### src/rtl/alu_serial.sv
// Digit-serial ALU: WIDTH-bit operands processed DIGIT bits per clock, LSB first,
// through one shared carry chain. start/busy/done handshake; result and status
// flags are registered and hold between completions.
module alu_serial #(
  parameter int WIDTH = 16,
  parameter int DIGIT = 1
) (
  input  logic             clk,
  input  logic             rst_n,
  input  logic             start,
  input  logic [2:0]       ALUop,
  input  logic [WIDTH-1:0] a,
  input  logic [WIDTH-1:0] b,
  input  logic             c_in,
  output logic             busy,
  output logic             done,
  output logic [WIDTH-1:0] result,
  output logic             c_out,
  output logic             zero,
  output logic             neg,
  output logic             ovf
);

  localparam int N  = WIDTH / DIGIT;
  localparam int CW = (N > 1) ? $clog2(N) : 1;
  localparam int unsigned TOP = DIGIT - 1;

  // Operand width must split into whole digits.
  if (WIDTH % DIGIT != 0) begin : g_bad_digit
    $error("alu_serial: WIDTH must be a multiple of DIGIT");
  end

  typedef enum logic [0:0] {IDLE, RUN} state_t;

  typedef enum logic [2:0] {
    OP_MOV = 3'd0,
    OP_NOT = 3'd1,
    OP_ADD = 3'd2,
    OP_SUB = 3'd3,
    OP_OR  = 3'd4,
    OP_AND = 3'd5,
    OP_XOR = 3'd6,
    OP_RSV = 3'd7
  } op_t;

  state_t           state;
  op_t              op_r;
  logic [WIDTH-1:0] a_sr;
  logic [WIDTH-1:0] b_sr;
  logic [WIDTH-1:0] acc;
  logic             carry_r;
  logic [CW-1:0]    cnt;

  logic [DIGIT-1:0]       dig_res;
  logic                   carry_nx;
  logic                   c_msb;
  logic [WIDTH+DIGIT-1:0] acc_cat;
  logic [WIDTH-1:0]       acc_nx;
  logic                   is_arith;
  logic                   last;

  assign is_arith = (op_r == OP_ADD) || (op_r == OP_SUB);
  assign last     = (cnt == CW'(N - 1));

  // One digit through the shared carry chain; c_msb captures the carry into the
  // top bit of the digit, which on the final digit is the carry into the MSB.
  always_comb begin : digit_calc
    logic c;
    logic ai;
    logic bi;
    dig_res = '0;
    c_msb   = 1'b0;
    c       = carry_r;
    for (int unsigned i = 0; i < DIGIT; i++) begin
      ai = a_sr[i];
      bi = b_sr[i];
      if (i == TOP) c_msb = c;
      unique case (op_r)
        OP_MOV: dig_res[i] = ai;
        OP_NOT: dig_res[i] = ~ai;
        OP_ADD: begin
          dig_res[i] = ai ^ bi ^ c;
          c          = (ai & bi) | (c & (ai ^ bi));
        end
        OP_SUB: begin
          dig_res[i] = ai ^ ~bi ^ c;
          c          = (ai & ~bi) | (c & (ai ^ ~bi));
        end
        OP_OR:  dig_res[i] = ai | bi;
        OP_AND: dig_res[i] = ai & bi;
        OP_XOR: dig_res[i] = ai ^ bi;
        default: begin
          dig_res[i] = 1'b0;
          c          = 1'b0;
        end
      endcase
    end
    carry_nx = c;
  end

  // New digit enters at the MSB end; written as a shift of the concatenation so
  // DIGIT == WIDTH needs no special case.
  always_comb begin
    acc_cat = {dig_res, acc} >> DIGIT;
    acc_nx  = acc_cat[WIDTH-1:0];
  end

  // Control FSM with registered handshake, shift registers and result/flags.
  always_ff @(posedge clk or negedge rst_n) begin
    if (!rst_n) begin
      state   <= IDLE;
      op_r    <= OP_MOV;
      a_sr    <= '0;
      b_sr    <= '0;
      acc     <= '0;
      carry_r <= 1'b0;
      cnt     <= '0;
      busy    <= 1'b0;
      done    <= 1'b0;
      result  <= '0;
      c_out   <= 1'b0;
      zero    <= 1'b0;
      neg     <= 1'b0;
      ovf     <= 1'b0;
    end else begin
      done <= 1'b0;
      unique case (state)
        IDLE: begin
          if (start) begin
            op_r    <= op_t'(ALUop);
            a_sr    <= a;
            b_sr    <= b;
            carry_r <= ((ALUop == OP_ADD) || (ALUop == OP_SUB)) ? c_in : 1'b0;
            cnt     <= '0;
            busy    <= 1'b1;
            state   <= RUN;
          end
        end
        RUN: begin
          a_sr    <= a_sr >> DIGIT;
          b_sr    <= b_sr >> DIGIT;
          acc     <= acc_nx;
          carry_r <= carry_nx;
          cnt     <= cnt + CW'(1);
          if (last) begin
            state  <= IDLE;
            busy   <= 1'b0;
            done   <= 1'b1;
            result <= acc_nx;
            zero   <= (acc_nx == '0);
            neg    <= acc_nx[WIDTH-1];
            c_out  <= is_arith & carry_nx;
            ovf    <= is_arith & (c_msb ^ carry_nx);
          end
        end
        default: state <= IDLE;
      endcase
    end
  end

endmodule

### config.mk
export PLATFORM = asap7
export DESIGN_NAME = alu_serial
export DESIGN_NICKNAME = d
export VERILOG_FILES = /design/src/rtl/alu_serial.sv
export SDC_FILE = /design/constraint.sdc
export NUM_CORES = 1
export LEC_CHECK = 0
export BUFFER_PORTS_ARGS = -buffer_cell BUFx3_ASAP7_75t_R
export CORE_UTILIZATION = 50
export CORNER = WC
export DETAILED_ROUTE_END_ITERATION = 10
export PLACE_DENSITY = 0.73
export SLEW_MARGIN = 20
export SYNTH_ARGS = -nofsm -noshare
export SYNTH_HDL_FRONTEND = slang
export SYNTH_SLANG_ARGS = --single-unit
### constraint.sdc
# times in ps, capacitances in fF
create_clock -name clk -period 550 [get_ports clk]
set_input_delay 55 -clock clk [delete_from_list [all_inputs] [get_ports clk]]
set_output_delay 55 -clock clk [all_outputs]
set_load 2 [all_outputs]
==> impl_metrics.toml, run 1 <==
[run_status]
outcome = "finished clean"

[setup_path]
start_kind = "flop"
critical_path.cell_chain = "INVx1 > FAx1 > AO21x1 > AND3x1 > AO221x1 > OAI22x1"
arrival_ps = 512
rrSetupSlack_ps = 100
cp_data_required_time_ps = 612
cp_max_fo = 5
r2r_start = "a_sr[0]"
cp_num_buf_inv = 1
cp-end-kind = "flop"
cp_top_family = "compound AO/OA/AOI/OAI gates"
reg2reg_depth = 6
slowest_delay_ps = 114
crit_path_top_delay_cell = "DFFASRHQNx1"
r2r-end = "zero"
worst-setup-path-type = "flop to flop"

[sta]
final.setup_skew_ps = 10.0
fin_crit_sh_pct = 81.8
tns_ps = 0
relSlewSlack_pct = 34.4
setup_viol = 0
period_minus_slack_ps = 450
worstMarginPinSlew_ps = 210
slew_violations = 0
rsz0062_at_grt = "false"
hold_viol_final = 0
fmax_mhz = 2220

[power_and_ir_drop]
p_leak_uw = 0.657
p_per_area_mw_per_mm2 = 8850
ir_drop_uv = 3490

[die]
core_area_um2 = 107
die_width_um = 12.5
start_util_pct = 51.4
die_h_um = 12.5
core.rowCount = 38
io_pins = 61
die-area_um2 = 156

[cells_and_area]
drive_gt1_share_pct = 38.3
seq_area_um2 = 29.2
antenna_cells = 0
layout.nets = 555
fill_cells = 534
syn_to_final_growth_pct = 25.3
finalInstanceArea_um2 = 68.9
fin_cells = 595
multiInputGateArea_um2 = 21.8

[synthesis]
yosysMostFrequentCell = "DFFASRHQNx1"
yosysSeqAreaShare_pct = 53.1
synth_cells = 349
yosysTopAreaCell = "DFFASRHQNx1"
synth_seq_cells = 77
yosys_most_used_dff = "DFFASRHQNx1"
async_reset_ff_share_pct = 100
ys_warn_count = 1
synth_cell_types = 28
synth_common_cells = "DFFASRHQNx1, NAND2x1, AOI21x1, INVx1, OA211x2"
netlist_area_um2 = 55.0
yosys-top-cells-area = "DFFASRHQNx1, AOI21x1, NAND2x1"
synth_top_area_share_pct = 53.1
post_synth.cell_area_avg_um2 = 0.158

[placed_design]
place_area_um2 = 63.9
place.gp.congestion = 0.523
io_buffers = 60
post-place-cells = 540
hpwl_um = 625

[global_routing]
grt_pass1_wl_um = 1520
grt_pass1_vias = 3447
track_usage_pct = 7.56
globalRouteOverflowTotal = 0
grt_max_degree = 53

[clock_network]
h-tree-depth = 3
cts_resized = 0
cts_tree = "built"
clk_pin_slew_ps = 57
cts_buffers = 9
cts.path.max_buffers = 2
cts_root_buf = "BUFx2"
insertion_delay_ps = 98
clock-sinks = 77

[detailed_routing]
drt_wl_total_um = 918
num_vias = 3632
routedWlPerCell_um = 1.54
firstDrtPassIters = 4
antenna_left = 0
drt_iter0_markers = 117
viasPerCell = 6.10
drc = 0

[job]
max-cap-violations = 0

[min_path]
hold_class = "input pin to asynchronous set/reset pin"
state kept, by name, indices dropped and copies added (netlist names):
signal,count
a_sr,16
b_sr,16
result,16
acc,15
cnt,4
op_r,3
busy,1
c_msb,1
c_out,1
done,1
ovf,1
state,1
zero,1
kinds of logic after synthesis:
group / share of synthesized area, %
buffers and inverters: 7.24
AOI/OAI and AO/OA: 23.6
xor gates and xnor gates: 0.875
and+or+nand+nor: 14.4
adders and majority gates: 0.742
DFF: 53.1
other: 0.0795
through the flow:
stage          setup slack, ps  power, uW  util, %  hold WS [ps]
4_1_cts                    100        609     62.0          1.14
3_3_place_gp               124        517     59.7          81.0
6_report                  99.9        610     64.5          15.3
2_1_floorplan              137        475        -          26.8
3_5_place_dp               113        523     59.7          80.7
5_1_grt                   82.3        635     64.5          6.00
how the worst max path moves through the flow:
| stage | startpoint | end | cells past startpoint |
|---|---|---|---|
| final | a_sr[0] | zero | 6 |
| after global routing | a_sr[0] | zero | 6 |
| after CTS | a_sr[0] | zero | 6 |
| after detailed placement | a_sr[0] | zero | 6 |
| after global placement | a_sr[0] | zero | 6 |
| after floorplan | a_sr[0] | zero | 6 |
routing by layer:
layer / up-vias / routed length, um / track usage, %
M7: - / 0 / 0
M6: 0 / 0 / 0
M5: 0 / 27 / 2.54
M4: 32 / 90 / 3.43
M3: 191 / 438 / 14.3
M2: 1995 / 362 / 17.2
M1: 1414 / - / -
report_power, final:
part           internal, uW  switching, uW
registers               221           50.9
clock network          44.6           43.3
logic                   133            118
worst reg2reg max path: stages (launching register included):
cell	delay (ps)
DFFASRHQNx1	114
INVx1	56
FAx1	94
AO21x1	43
AND3x1	26
AO221x1	57
OAI22x1	25
final cells by class:
type                       count  area share (%)
inverter                      36            2.41
sequential                    77            42.3
multi-input combinational    209            31.6
clock buffer                  15            2.56
clock inverter                 1           0.127
timing repair buffer         104            12.9
tap                           76            3.21
tie                           77            4.89
cell usage in the layout, fill, tap and decap left out, drive strengths merged:
| master | count |
|---|---|
| NOR2 | 2 |
| AO21 | 11 |
| OAI22 | 1 |
| INV | 37 |
| AO221 | 1 |
| AO32 | 1 |
| OR3 | 5 |
| AND2 | 17 |
| NAND2 | 54 |
| AND4 | 3 |
| AND3 | 6 |
| BUF | 119 |
| DFFASRHQN | 77 |
| AND5 | 2 |
| AO31 | 1 |
| OAI21 | 4 |
| XNOR2 | 3 |
| FA | 2 |
| AOI21 | 41 |
| OA21 | 21 |
| OA211 | 33 |
| AO22 | 1 |
| TIEHI | 77 |
repair_timing:
item	4_1_cts	5_1_grt
endpoints found under the hold margin	57	40
hold buffers	7	30
setup endpoints to repair	0	0
setup buffers	0	0
(Power assumes the default switching activity.)
==> run 2, diff against run 1 <==
clock period = 465 ps   (was 550 ps; I/O delays follow)
==> impl_metrics.toml, run 2 (synthesis results as in run 1) <==
[run_status]
outcome = "finished clean"

[detailed_routing]
drt_iter0_markers = 166
firstDrtPassIters = 4
viasPerCell = 6.15
drc = 0
drt_wl_total_um = 928
routedWlPerCell_um = 1.54
num_vias = 3709
antenna_left = 0

[setup_path]
slowest_delay_ps = 121
cp_top_family = "compound AO/OA/AOI/OAI gates"
cp_data_required_time_ps = 527
critical_path.cell_chain = "INVx1 > FAx1 > AO21x1 > AND3x1 > AO221x1 > OAI22x1"
reg2reg_depth = 6
worstSetupEndpoint = "zero"
arrival_ps = 508
cp-end-kind = "flop"
r2r_start = "c_msb"
crit_cells = 6
worst-setup-path-type = "flop to flop"
start_kind = "flop"
crit_path_top_delay_cell = "DFFASRHQNx1"
cp_max_fo = 3
r2r-end = "zero"
rrSetupSlack_ps = 20
cp-startpoint = "c_msb"
cp_num_buf_inv = 1

[power_and_ir_drop]
p_clk_share_pct = 13.7
finalPower_uw = 720
ir_drop_uv = 4260
p_int_uw = 466
p_comb_share_pct = 41.9
p_leak_uw = 0.660
p_per_area_mw_per_mm2 = 10400
p_sw_uw = 253
seqPwrFrac_pct = 44.3
p_sw_share_pct = 35.2

[placed_design]
place.gp.congestion = 0.506
hpwl_um = 644
io_buffers = 60

[clock_network]
cts_root_buf = "BUFx2"
h-tree-depth = 3
cts_tree = "built"
insertion_delay_ps = 99
clock-sinks = 77
clk_pin_slew_ps = 59
cts.path.max_buffers = 2
cts_buffers = 9

[global_routing]
track_usage_pct = 7.97
grt_pass1_wl_um = 1610
grt_max_degree = 41
grt_pass1_vias = 3554
globalRouteOverflowTotal = 0

[die]
io_pins = 61
die_h_um = 12.5
die_width_um = 12.5
core.rowCount = 38
start_util_pct = 51.4
core_area_um2 = 107
die-area_um2 = 156

[sta]
period_minus_slack_ps = 445
fin_crit_sh_pct = 95.8
setup_viol = 0
rsz0062_at_grt = "false"
hold_viol_final = 0
final.setup_skew_ps = 11.0
tns_ps = 0
fmax_mhz = 2240
relSlewSlack_pct = 50.4
worstMarginPinSlew_ps = 159
slew_violations = 0

[cells_and_area]
layout.nets = 563
largest_registers = "a_sr (16), b_sr (16), result (16)"
drive_gt1_share_pct = 39.3
syn_to_final_growth_pct = 25.9
antenna_cells = 0
final_cell_mix = "DFFASRHQNx1, TIEHIx1, BUFx3"

[min_path]
hold_class = "input pin to flop"

[job]
max-cap-violations = 0
-- run 2: final cells by class --
cell class                      instances  area, um2
Fill cell                             578       37.7
Sequential cell                        77       29.2
Multi-Input combinational cell        209       21.8
Timing Repair Buffer                  112       9.32
Tie cell                               77       3.37
Tap cell                               76       2.22
Inverter                               36       1.66
Clock buffer                           13       1.44
Clock inverter                          3      0.277
-- run 2: worst min-delay path by stage --
stage              from  endpoint  slack, ps  depth (start not counted)
5_1_grt            a[2]   a_sr[2]        0.9                          3
6_report          b[15]  b_sr[15]         10                          3
2_1_floorplan     rst_n   a_sr[0]         18                          0
3_3_place_gp   a_sr[14]  a_sr[13]         81                          1
3_5_place_dp    a_sr[5]   a_sr[4]         80                          1
4_1_cts            a[2]   a_sr[2]          7                          3
-- run 2: per-stage QoR --
step	hold WS [ps]	worst slack, ps	utilization [%]	cells	instance area (um2)
global placement	81.1	44.5	60.4	548	64.6
detailed placement	79.5	31.4	60.4	548	64.6
global route	0.897	4.89	64.8	603	69.3
CTS	7.38	17.7	64.8	603	69.3
finish	10.2	19.5	64.8	603	69.3
floorplan	18.3	51.8	-	425	58.3
-- run 2: power by group through the flow --
| stage | logic, uW | registers, uW | clock network (uW) |
|---|---|---|---|
| floorplan | 246 | 316 | 0 |
| global placement | 294 | 323 | 0 |
| detailed placement | 300 | 324 | 0 |
| CTS | 305 | 320 | 99.7 |
| global route | 321 | 325 | 105 |
| finish | 302 | 319 | 98.9 |
-- run 2: layer usage --
metal / global-route usage, % / wire [um]
M4: 2.77 / 88
M2: 18.3 / 355
M6: 0 / 0
M5: 2.60 / 29
M7: 0 / 0
M3: 15.6 / 456
-- run 2: worst register-to-register path: stages (launching register included) --
cell         delay [ps]
DFFASRHQNx1         121
INVx1                49
FAx1                 90
AO21x1               43
AND3x1               25
AO221x1              57
OAI22x1              25
-- run 2: repair_timing --
item                      CTS  global route
setup buffers               0             0
hold buffers               39             0
hold endpoints to repair   74             0
